--- src/rtl/pipeline_pkg.sv ---
// ---------------------------------------------------------------------------
// pipeline_pkg
// Shared encodings and types for the ID/EX pipeline register and its
// load-use hazard detector.
//   op_src_e     : which register specifier feeds an operand (Rs/Rt/Rd/none)
//   ops_count_e  : how many operands the instruction actually reads
//   REG_ZERO     : hardwired-zero register number (never a real dependency)
//   idex_ctrl_t  : every non-data field carried from ID into EX
//   CTRL_BUBBLE  : control/specifier pattern of an inserted bubble (a no-op)
// ---------------------------------------------------------------------------
package pipeline_pkg;

  typedef enum logic [1:0] {
    OP_SRC_RS   = 2'b00,
    OP_SRC_RT   = 2'b01,
    OP_SRC_RD   = 2'b10,
    OP_SRC_NONE = 2'b11
  } op_src_e;

  typedef enum logic [1:0] {
    OPS_NONE = 2'b00,
    OPS_ONE  = 2'b01,
    OPS_TWO  = 2'b10
  } ops_count_e;

  localparam logic [4:0] REG_ZERO = 5'd0;

  typedef struct packed {
    logic [4:0] rs;
    logic [4:0] rt;
    logic [4:0] rd;
    logic [4:0] regDest;
    logic       regWrite;
    logic       memRead;
    logic       storeSignal;
    logic [1:0] op1Src;
    logic [1:0] op2Src;
    logic [1:0] howManyOps;
  } idex_ctrl_t;

  // A bubble has no write, no memory access and all specifiers at r0, so
  // nothing downstream can mistake it for a producer.
  localparam idex_ctrl_t CTRL_BUBBLE = '0;

  // Resolve an operand-source select to the register it names. Returns 0
  // for "none"; callers also gate on the select so r0 is not a false match.
  function automatic logic [4:0] srcReg(input logic [1:0] sel,
                                        input logic [4:0] rs,
                                        input logic [4:0] rt,
                                        input logic [4:0] rd);
    logic [4:0] r;
    r = REG_ZERO;
    case (sel)
      OP_SRC_RS: r = rs;
      OP_SRC_RT: r = rt;
      OP_SRC_RD: r = rd;
      default:   r = REG_ZERO;
    endcase
    return r;
  endfunction

endpackage

--- src/rtl/load_use_detector.sv ---
// ---------------------------------------------------------------------------
// load_use_detector
// Purely combinational check for a load in EX whose destination is read by
// the instruction currently in ID.
// Ports:
//   ex_mem_read_i      : instruction in EX is a load
//   ex_reg_dest_i      : destination register of the instruction in EX
//   id_rs_i/rt_i/rd_i  : register specifiers of the instruction in ID
//   id_op1_src_i       : source select of operand 1 (op_src_e encoding)
//   id_op2_src_i       : source select of operand 2
//   id_how_many_ops_i  : number of operands actually consumed
//   id_store_i         : ID instruction is a store (reads Rt as data)
//   hazard_o           : 1 = ID must wait one cycle for the load
// ---------------------------------------------------------------------------
module load_use_detector
  import pipeline_pkg::*;
(
  input  logic       ex_mem_read_i,
  input  logic [4:0] ex_reg_dest_i,
  input  logic [4:0] id_rs_i,
  input  logic [4:0] id_rt_i,
  input  logic [4:0] id_rd_i,
  input  logic [1:0] id_op1_src_i,
  input  logic [1:0] id_op2_src_i,
  input  logic [1:0] id_how_many_ops_i,
  input  logic       id_store_i,
  output logic       hazard_o
);

  logic useOp1, useOp2;
  logic op1Match, op2Match, storeMatch;

  // Operand 1 counts whenever any operand is read; operand 2 only for
  // two-operand instructions. A "none" select never matches even if the
  // resolved register happens to equal the load destination.
  always_comb begin
    useOp1     = (id_how_many_ops_i != OPS_NONE);
    useOp2     = (id_how_many_ops_i == OPS_TWO);
    op1Match   = (id_op1_src_i != OP_SRC_NONE) &&
                 (srcReg(id_op1_src_i, id_rs_i, id_rt_i, id_rd_i) == ex_reg_dest_i);
    op2Match   = (id_op2_src_i != OP_SRC_NONE) &&
                 (srcReg(id_op2_src_i, id_rs_i, id_rt_i, id_rd_i) == ex_reg_dest_i);
    storeMatch = id_store_i && (id_rt_i == ex_reg_dest_i);
    hazard_o   = ex_mem_read_i && (ex_reg_dest_i != REG_ZERO) &&
                 ((useOp1 && op1Match) || (useOp2 && op2Match) || storeMatch);
  end

endmodule

--- src/rtl/id_ex_stage_reg.sv ---
// ---------------------------------------------------------------------------
// id_ex_stage_reg
// ID/EX pipeline register with load-use stall control and a saturating
// count of inserted bubbles.
// Parameters: DATA_W (operand/immediate width), CNT_W (stall counter width).
// Ports:
//   clk, rst_n        : clock, asynchronous active-low reset
//   flush             : kill the ID instruction (branch/jump redirect)
//   hold              : downstream freeze, ID_EX_* keep their value
//   ID_*              : decoded fields and operand data of the ID instruction
//   ID_EX_*           : registered copies presented to EX and forwarding
//   PC_write          : 0 = hold the PC
//   IF_ID_write       : 0 = hold the IF/ID register
//   stall_cnt         : saturating count of load-use bubbles
// Per-edge priority is flush > hold > hazard > normal capture.
// ---------------------------------------------------------------------------
module id_ex_stage_reg
  import pipeline_pkg::*;
#(
  parameter int DATA_W = 32,
  parameter int CNT_W  = 16
) (
  input  logic              clk,
  input  logic              rst_n,
  input  logic              flush,
  input  logic              hold,
  input  logic [4:0]        ID_Rs,
  input  logic [4:0]        ID_Rt,
  input  logic [4:0]        ID_Rd,
  input  logic [4:0]        ID_RegDest,
  input  logic              ID_RegWrite,
  input  logic              ID_MemRead,
  input  logic              ID_store_signal,
  input  logic [1:0]        ID_OP1_src,
  input  logic [1:0]        ID_OP2_src,
  input  logic [1:0]        ID_how_many_ops,
  input  logic [DATA_W-1:0] ID_op_a,
  input  logic [DATA_W-1:0] ID_op_b,
  input  logic [DATA_W-1:0] ID_imm,
  output logic [4:0]        ID_EX_Rs,
  output logic [4:0]        ID_EX_Rt,
  output logic [4:0]        ID_EX_Rd,
  output logic [4:0]        ID_EX_RegDest,
  output logic              ID_EX_RegWrite,
  output logic              ID_EX_MemRead,
  output logic              ID_EX_store_signal,
  output logic [1:0]        ID_EX_OP1_src,
  output logic [1:0]        ID_EX_OP2_src,
  output logic [1:0]        ID_EX_how_many_ops,
  output logic [DATA_W-1:0] ID_EX_op_a,
  output logic [DATA_W-1:0] ID_EX_op_b,
  output logic [DATA_W-1:0] ID_EX_imm,
  output logic              PC_write,
  output logic              IF_ID_write,
  output logic [CNT_W-1:0]  stall_cnt
);

  idex_ctrl_t        ctrl_q, ctrl_d, idCtrl;
  logic [DATA_W-1:0] opA_q, opA_d;
  logic [DATA_W-1:0] opB_q, opB_d;
  logic [DATA_W-1:0] imm_q, imm_d;
  logic [CNT_W-1:0]  stallCnt_q, stallCnt_d;
  logic              hazard;

  // The comparison uses only registered EX fields and raw ID inputs, so the
  // stall outputs never feed back into their own inputs.
  load_use_detector u_detector (
    .ex_mem_read_i     (ctrl_q.memRead),
    .ex_reg_dest_i     (ctrl_q.regDest),
    .id_rs_i           (ID_Rs),
    .id_rt_i           (ID_Rt),
    .id_rd_i           (ID_Rd),
    .id_op1_src_i      (ID_OP1_src),
    .id_op2_src_i      (ID_OP2_src),
    .id_how_many_ops_i (ID_how_many_ops),
    .id_store_i        (ID_store_signal),
    .hazard_o          (hazard)
  );

  always_comb begin
    idCtrl = '{rs: ID_Rs, rt: ID_Rt, rd: ID_Rd, regDest: ID_RegDest,
               regWrite: ID_RegWrite, memRead: ID_MemRead,
               storeSignal: ID_store_signal, op1Src: ID_OP1_src,
               op2Src: ID_OP2_src, howManyOps: ID_how_many_ops};
  end

  // Next-state selection. Bubbles also zero the data fields so EX never
  // sees stale operands, even though they are don't-care.
  always_comb begin
    ctrl_d     = ctrl_q;
    opA_d      = opA_q;
    opB_d      = opB_q;
    imm_d      = imm_q;
    stallCnt_d = stallCnt_q;
    if (flush) begin
      ctrl_d = CTRL_BUBBLE;
      opA_d  = '0;
      opB_d  = '0;
      imm_d  = '0;
    end else if (hold) begin
      // everything keeps its value
    end else if (hazard) begin
      ctrl_d = CTRL_BUBBLE;
      opA_d  = '0;
      opB_d  = '0;
      imm_d  = '0;
      if (stallCnt_q != {CNT_W{1'b1}})
        stallCnt_d = stallCnt_q + {{(CNT_W-1){1'b0}}, 1'b1};
    end else begin
      ctrl_d = idCtrl;
      opA_d  = ID_op_a;
      opB_d  = ID_op_b;
      imm_d  = ID_imm;
    end
  end

  always_ff @(posedge clk or negedge rst_n) begin
    if (!rst_n) begin
      ctrl_q     <= CTRL_BUBBLE;
      opA_q      <= '0;
      opB_q      <= '0;
      imm_q      <= '0;
      stallCnt_q <= '0;
    end else begin
      ctrl_q     <= ctrl_d;
      opA_q      <= opA_d;
      opB_q      <= opB_d;
      imm_q      <= imm_d;
      stallCnt_q <= stallCnt_d;
    end
  end

  // Flush redirects fetch so it always lets PC/IF_ID move; otherwise a
  // freeze or a load-use stall holds them. During reset they are released.
  always_comb begin
    PC_write    = !rst_n || flush || !(hold || hazard);
    IF_ID_write = PC_write;
  end

  assign ID_EX_Rs           = ctrl_q.rs;
  assign ID_EX_Rt           = ctrl_q.rt;
  assign ID_EX_Rd           = ctrl_q.rd;
  assign ID_EX_RegDest      = ctrl_q.regDest;
  assign ID_EX_RegWrite     = ctrl_q.regWrite;
  assign ID_EX_MemRead      = ctrl_q.memRead;
  assign ID_EX_store_signal = ctrl_q.storeSignal;
  assign ID_EX_OP1_src      = ctrl_q.op1Src;
  assign ID_EX_OP2_src      = ctrl_q.op2Src;
  assign ID_EX_how_many_ops = ctrl_q.howManyOps;
  assign ID_EX_op_a         = opA_q;
  assign ID_EX_op_b         = opB_q;
  assign ID_EX_imm          = imm_q;
  assign stall_cnt          = stallCnt_q;

endmodule

--- config.mk ---
export PLATFORM = ihp-sg13g2
export DESIGN_NAME = id_ex_stage_reg
export DESIGN_NICKNAME = d
export VERILOG_FILES = /design/src/rtl/pipeline_pkg.sv /design/src/rtl/load_use_detector.sv /design/src/rtl/id_ex_stage_reg.sv
export SDC_FILE = /design/constraint.sdc
export NUM_CORES = 1
export LEC_CHECK = 0
export BUFFER_PORTS_ARGS = -buffer_cell sg13g2_buf_2
export CORE_ASPECT_RATIO = 0.6
export CORE_MARGIN = 20
export CORE_UTILIZATION = 42
export DETAILED_ROUTE_END_ITERATION = 8
export PLACE_DENSITY_LB_ADDON = 0.3
export SETUP_SLACK_MARGIN = 0.02
export SYNTH_ARGS = -nofsm -noshare
export SYNTH_HDL_FRONTEND = slang
export SYNTH_HIERARCHICAL = 1
export SYNTH_SLANG_ARGS = --single-unit
--- constraint.sdc ---
create_clock -name clk -period 2.43 [get_ports clk]
set_input_delay 0.486 -clock clk [delete_from_list [all_inputs] [get_ports clk]]
set_output_delay 0.486 -clock clk [all_outputs]
set_load 0.005 [all_outputs]
==> flow_metrics.env, run 1 <==
export IMPL_outcome="finished, violations left"
export IMPL_violations="max-fanout violations"
export IMPL_clkSinkCount=141
export IMPL_final_cells=926
export IMPL_syn_area_per_cell_um2=19.4
export IMPL_max_freq_mhz=457
export IMPL_seqCellArea_um2=6910
export IMPL_grt_pass1_wl_mm=44.6
export IMPL_wl_mm=30.1
export IMPL_rows=31
export IMPL_pin_count=272
export IMPL_max_slew_margin_pct=83.4
export IMPL_syn2layout_area_growth_pct=40.1
export IMPL_fin_nets=1044
export IMPL_reg2reg_depth=12
export IMPL_critical_path_required_ns=1.94
export IMPL_synth_seq_cells=141
export IMPL_min_period_ns=2.19
export IMPL_antenna_found_initial=0
export IMPL_placedCellCount=864
export IMPL_netlist_top_cells_area="dfrbpq_1 (65%), a22oi_1 (13%), inv_1 (7.0%), buf_1 (2.0%), xnor2_1 (1.9%)"
export IMPL_path_common_cell="o21ai_1"
export IMPL_insertion_delay_ns=0.36
export IMPL_clk_pin_slew_worst_paths_ns=0.03
export IMPL_drtIter0Drc=292
export IMPL_power_density_nw_per_um2=436
export IMPL_rsz0062_at_grt="no"
export IMPL_ys_flop_type="dfrbpq_1"
export IMPL_coreArea_um2=24100
export IMPL_final_hold_viol_count=0
export IMPL_routed_via_density=5.89
export IMPL_slew_violations=0
export IMPL_cts_max_path_buffers=3
export IMPL_regToRegSetupSlack_ns=0.36
export IMPL_die_area_um2=40200
export IMPL_setup_viol=0
export IMPL_cts_setup_buffers=0
export IMPL_postSynthCellCount=552
export IMPL_crit_path_max_fanout=6
export IMPL_crit_path_end_kind="primary output"
export IMPL_ys_seq_area_share_pct=64.7
export IMPL_hpwl_mm=24.3
export IMPL_yosysTopAreaCell="dfrbpq_1"
export IMPL_die_h_um=164
export IMPL_antenna_cells=0
export IMPL_routabilityCongestion=0.631
export IMPL_yosys_warnings=4
export IMPL_syn_nets=681
export IMPL_drv_fanout=1
export IMPL_root_buffer="buf_8"
export IMPL_tightest_slew_ns=0.417
export IMPL_min_from="ID_op_a[6]"
export IMPL_drtPass1Iterations=4
export IMPL_synth_top_cell_area_share_pct=64.7
export IMPL_die_width_um=246
export IMPL_skew_ns=0.00797
export IMPL_layout_common_cells="buf_2 (274), inv_1 (151), dfrbpq_1 (141)"
export IMPL_cpPeakStageDelay_ns=0.28
export IMPL_ys_types=27
export IMPL_via_count=5455
export IMPL_cap_violations=0
export IMPL_min_period_over_period_pct=90.0
export IMPL_start_util_pct=44.4
export IMPL_r2r_end="ID_EX_op_a[25]"
export IMPL_min_to="ID_EX_op_a[6]"
export IMPL_hp_class="in -> reg"
export IMPL_grt_use_total_pct=9.77
export IMPL_wire_per_inst_um=32.5
export IMPL_crit_start="ID_EX_RegDest[3]"
export IMPL_htreeDepth=5
export IMPL_ctsHoldBuffers=0
export IMPL_drc=0
export IMPL_grt_overflow=0
export IMPL_hold_worst_slack_ns=0.305
export IMPL_critPathLaunchType="flop"
export IMPL_worstReg2RegStart="ID_EX_RegDest[3]"
export IMPL_fillers=1205
export IMPL_synth_area_um2=10700
export IMPL_numPortBuffers=271
export IMPL_multi_input_area_um2=2720
export IMPL_drive_gt1_share_pct=36.0
export IMPL_vdd_drop_max_uv=4870
export IMPL_grt_max_degree=17
export IMPL_p_leak_nw=686
export IMPL_cts_buffers_inserted=49
export IMPL_arrival_ns=1.70
export IMPL_tap_cells=0
export IMPL_cts_tree="built"
export IMPL_critical_path_cell_chain="or4_2 -> o21ai_1 -> nor4_1 -> a21oi_1 -> nand2_2 -> o21ai_1 -> buf_2"
export IMPL_whs_path_depth=3
export IMPL_critPathSlowestCell="or4_2"
export IMPL_critical_path_class="reg -> out"
export IMPL_ant_nets=0
export IMPL_final_common_cell="buf_2"
export IMPL_first_global_vias=5789
[stage by stage]
step | util (%) | setup WS (ns) | cell area [um^2] | total power (W) | TNS (ns)
after CTS | 62.2 | 0.114 | 15000 | 0.00655 | 0
after global placement | 55.6 | 0.188 | 13400 | 0.00373 | 0
after floorplan | - | 0.457 | 10700 | 0.00347 | 0
final | 62.2 | 0.242 | 15000 | 0.00653 | 0
after global routing | 62.2 | 0.0913 | 15000 | 0.00671 | 0
after detailed placement | 55.6 | -0.0200 | 13400 | 0.00374 | -0.0200
[per-layer routing]
metal	up-vias	share of wire, %	wire, um	GRT usage [%]
Metal3	101	43	13100	15.2
Metal1	2733	-	-	-
Metal4	2	2.2	664	0.112
Metal2	2619	54	16400	25.0
Metal5	-	0.023	7	0
[worst max path at each step]
stage	end	cells past startpoint
floorplan	ID_EX_op_a[0]	13
global placement	ID_EX_op_b[24]	13
detailed placement	ID_EX_op_a[25]	14
CTS	IF_ID_write	7
global route	IF_ID_write	7
finish	IF_ID_write	7
[state kept, by name, indices dropped and copies added (netlist names), 2 cells and up]
| register | flops |
|---|---|
| ID_EX_imm | 32 |
| ID_EX_how_many_ops | 2 |
| ID_EX_RegDest | 5 |
| ID_EX_op_a | 32 |
| ID_EX_op_b | 32 |
| ID_EX_OP1_src | 2 |
| stall_cnt | 16 |
| ID_EX_Rd | 5 |
| ID_EX_Rt | 5 |
| ID_EX_Rs | 5 |
| ID_EX_OP2_src | 2 |
[area by class of cell]
class | instances | area share (%)
clock inverter | 13 | 0.473
multi-input combinational | 241 | 18.2
sequential | 141 | 46.2
inverter | 138 | 5.02
clock buffer | 49 | 10.0
timing repair buffer | 344 | 20.1
[synth_stat cells (2+ instances only)]
| cell type | instances |
|---|---|
| dfrbpq_1 | 141 |
| inv_1 | 138 |
| a22oi_1 | 131 |
| buf_1 | 29 |
| xnor2_1 | 14 |
| o21ai_1 | 11 |
| mux2_1 | 10 |
| nand4_1 | 10 |
| nand2_1 | 9 |
| a21oi_1 | 8 |
| xor2_1 | 8 |
| nor2_1 | 6 |
| nor3_1 | 6 |
| nor4_1 | 6 |
| mux2_2 | 4 |
| nor2b_1 | 4 |
| and2_1 | 3 |
| and4_1 | 3 |
| buf_8 | 2 |
| or2_1 | 2 |
[critical path, delay by kind of cell, from the launching register on]
family,cells,cell delay [ns]
compound gates,3,0.45
buf+inv,1,0.14
flops,1,0.26
simple gates,3,0.49
[timing repair]
action	4_1_cts	5_1_grt
resized for setup	0	1
endpoints found under the hold margin	0	0
setup endpoints to repair	0	2
[kinds of logic after synthesis]
group	count (synthesis)	synth area share, %
AO/OA/AOI/OAI	151	15.0
buffers and inverters	170	9.87
flip-flops	141	64.7
AND/OR/NAND/NOR	54	4.95
multiplexers	14	2.45
XOR/XNOR	22	2.99
[power breakdown]
| part | internal [W] | switching (W) |
|---|---|---|
| combinational | 0.000192 | 0.000211 |
| clock | 0.00196 | 0.000837 |
| sequential | 0.00327 | 0.0000535 |
Note: power is estimated with default switching activity, not from simulation.
==> run 2, diff against run 1 <==
==> constraint.sdc (replaced) <==
create_clock -name clk -period 2.3 [get_ports clk]
set_input_delay 0.46 -clock clk [delete_from_list [all_inputs] [get_ports clk]]
set_output_delay 0.46 -clock clk [all_outputs]
set_load 0.005 [all_outputs]
==> run 2 against run 1 <==
  * The flow still finishes with violations (max-fanout violations)
  * Worst hold slack worse by 0.030 ns
  * First-iteration DRC count is 24% higher
  * Combinational power is 7.4% higher
  * Core utilization is 0.27 points higher
  * Non-clock buffer count is 8 higher
  * Via count is 1.5% higher
==> flow_metrics.env, run 2 (synthesis gave the netlist of run 1 again) <==
export IMPL_hold_worst_slack_ns=0.274
export IMPL_whs_path_depth=3
export IMPL_numPortBuffers=271
export IMPL_clk_pin_slew_worst_paths_ns=0.03
export IMPL_tightest_slew_ns=0.413
export IMPL_rsz0062_at_grt="no"
export IMPL_grt_pass1_wl_mm=44.5
export IMPL_crit_path_end_kind="primary output"
export IMPL_syn2layout_area_growth_pct=40.7
export IMPL_power_w=0.00691
export IMPL_min_period_over_period_pct=94.1
export IMPL_p_leak_nw=683
export IMPL_regToRegSetupSlack_ns=0.26
export IMPL_placedCellCount=870
export IMPL_vdd_drop_max_uv=6040
export IMPL_slew_violations=0
export IMPL_layout_common_cells="buf_2 (278), inv_1 (151), dfrbpq_1 (141)"
export IMPL_routabilityCongestion=0.625
export IMPL_antenna_found_initial=0
export IMPL_antenna_cells=0
export IMPL_critical_path_class="reg -> out"
export IMPL_setup_slack_ns=0.135
export IMPL_violations="max-fanout violations"
export IMPL_wl_mm=30.5
export IMPL_tap_cells=0
export IMPL_die_width_um=246
export IMPL_drive_gt1_share_pct=36.1
export IMPL_final_common_cell="buf_2"
export IMPL_first_global_vias=5755
export IMPL_skew_ns=0.0142
export IMPL_critical_path_cell_chain="or4_2 -> o21ai_1 -> buf_1 -> nor3_2 -> nand4_1 -> nand2_2 -> o21ai_1 -> buf_2 -> buf_2"
export IMPL_hp_class="in -> reg"
export IMPL_power_internal_w=0.00573
export IMPL_clkSinkCount=141
export IMPL_fillers=1203
export IMPL_grt_overflow=0
export IMPL_wire_per_inst_um=32.7
export IMPL_critPathSlowestCell="or4_2"
export IMPL_seq_power_share_pct=50.7
export IMPL_r2r_end="ID_EX_Rs[3]"
export IMPL_reg2reg_depth=11
export IMPL_setup_viol=0
export IMPL_insertion_delay_ns=0.37
export IMPL_cts_max_path_buffers=3
export IMPL_drtIter0Drc=362
export IMPL_hpwl_mm=24.5
export IMPL_cp_top_family="simple AND/OR/NAND/NOR gates"
export IMPL_path_buf_inv=3
export IMPL_cap_violations=0
export IMPL_coreArea_um2=24100
export IMPL_drc=0
export IMPL_worstReg2RegStart="ID_EX_RegDest[0]"
export IMPL_p_sw_share_pct=17.1
export IMPL_critPathLaunchType="flop"
export IMPL_max_slew_margin_pct=83.5
export IMPL_start_util_pct=44.4
export IMPL_root_buffer="buf_8"
export IMPL_final_hold_viol_count=0
export IMPL_pwr_share_comb_pct=6.3
export IMPL_grt_use_total_pct=9.79
export IMPL_min_from="ID_op_b[5]"
export IMPL_switchingPower_w=0.00118
export IMPL_clock_power_share_pct=43.0
export IMPL_crit_path_max_fanout=6
export IMPL_arrival_ns=1.71
export IMPL_min_to="ID_EX_op_b[5]"
export IMPL_cts_tree="built"
export IMPL_die_h_um=164
export IMPL_max_freq_mhz=462
export IMPL_drv_fanout=1
export IMPL_critical_path_required_ns=1.84
export IMPL_min_period_ns=2.17
export IMPL_final_cells=934
export IMPL_rows=31
export IMPL_via_count=5539
export IMPL_grt_max_degree=17
export IMPL_critical_path_depth=9
export IMPL_outcome="finished, violations left"
export IMPL_routed_via_density=5.93
export IMPL_drtPass1Iterations=5
export IMPL_fin_nets=1052
export IMPL_place_ws_ns=-0.0399
export IMPL_ant_nets=0
export IMPL_cpPeakStageDelay_ns=0.28
export IMPL_htreeDepth=5
export IMPL_setup_tns_ns=0
export IMPL_die_area_um2=40200
export IMPL_cts_buffers_inserted=49
export IMPL_pin_count=272
export IMPL_power_density_nw_per_um2=460
==> run 2: changes by cell type in the layout (fill, tap and decap cells not counted), sizes merged <==
cell / before / now
buf: 393 / 401
==> run 2: repair_timing <==
item	in CTS	in global routing
pin swaps	1	1
setup endpoints to repair	2	3
cloned	0	0
hold buffers	0	0
gates resized for setup	0	2
setup buffers	1	1
==> run 2: worst max-delay path by stage <==
stage | slack [ns] | from | end
after CTS | 0.04 | ID_EX_RegDest[0] | IF_ID_write
after global placement | 0.06 | ID_OP2_src[1] | ID_EX_op_b[17]
after detailed placement | -0.04 | ID_OP1_src[0] | ID_EX_op_b[13]
after floorplan | 0.35 | ID_OP2_src[1] | ID_EX_op_a[0]
final | 0.13 | ID_EX_RegDest[0] | IF_ID_write
after global routing | 0.03 | ID_EX_RegDest[0] | IF_ID_write
==> run 2: power groups by stage <==
| stage | clock network (W) | registers, W | logic, W |
|---|---|---|---|
| 3_3_place_gp | 0 | 0.00352 | 0.000417 |
| 3_5_place_dp | 0 | 0.00353 | 0.000429 |
| 5_1_grt | 0.00312 | 0.00351 | 0.000472 |
| 4_1_cts | 0.00299 | 0.00350 | 0.000433 |
| 6_report | 0.00298 | 0.00350 | 0.000433 |
| 2_1_floorplan | 0 | 0.00352 | 0.000146 |
==> run 2: worst register-to-register path, delay by kind of cell (launching register included) <==
kind,cells,stage delay (ns)
buffers and inverters,4,0.63
AOI/OAI and AO/OA,2,0.30
DFF,1,0.25
and+or+nand+nor,5,0.73
==> run 2: metal layers <==
metal | track usage (%) | vias to the layer above | routed length [um]
Metal1 | - | 2755 | -
Metal4 | 0 | 2 | 657
Metal5 | 0 | - | 4
Metal2 | 25.6 | 2657 | 16800
Metal3 | 14.9 | 125 | 13000
==> run 2: area by class of cell <==
cell class	count	area [um^2]	share of cell area, %
timing repair buffer	352	3080	20.5
inverter	138	751	5.00
sequential	141	6910	46.0
clock inverter	13	70.8	0.471
multi-input combinational	241	2720	18.1
clock buffer	49	1500	10.0
==> run 2: through the flow <==
step / instance area (um^2) / utilization, %
detailed placement: 13400 / 55.8
finish: 15000 / 62.4
global route: 15000 / 62.4
floorplan: 10700 / -
CTS: 15000 / 62.4
global placement: 13400 / 55.8
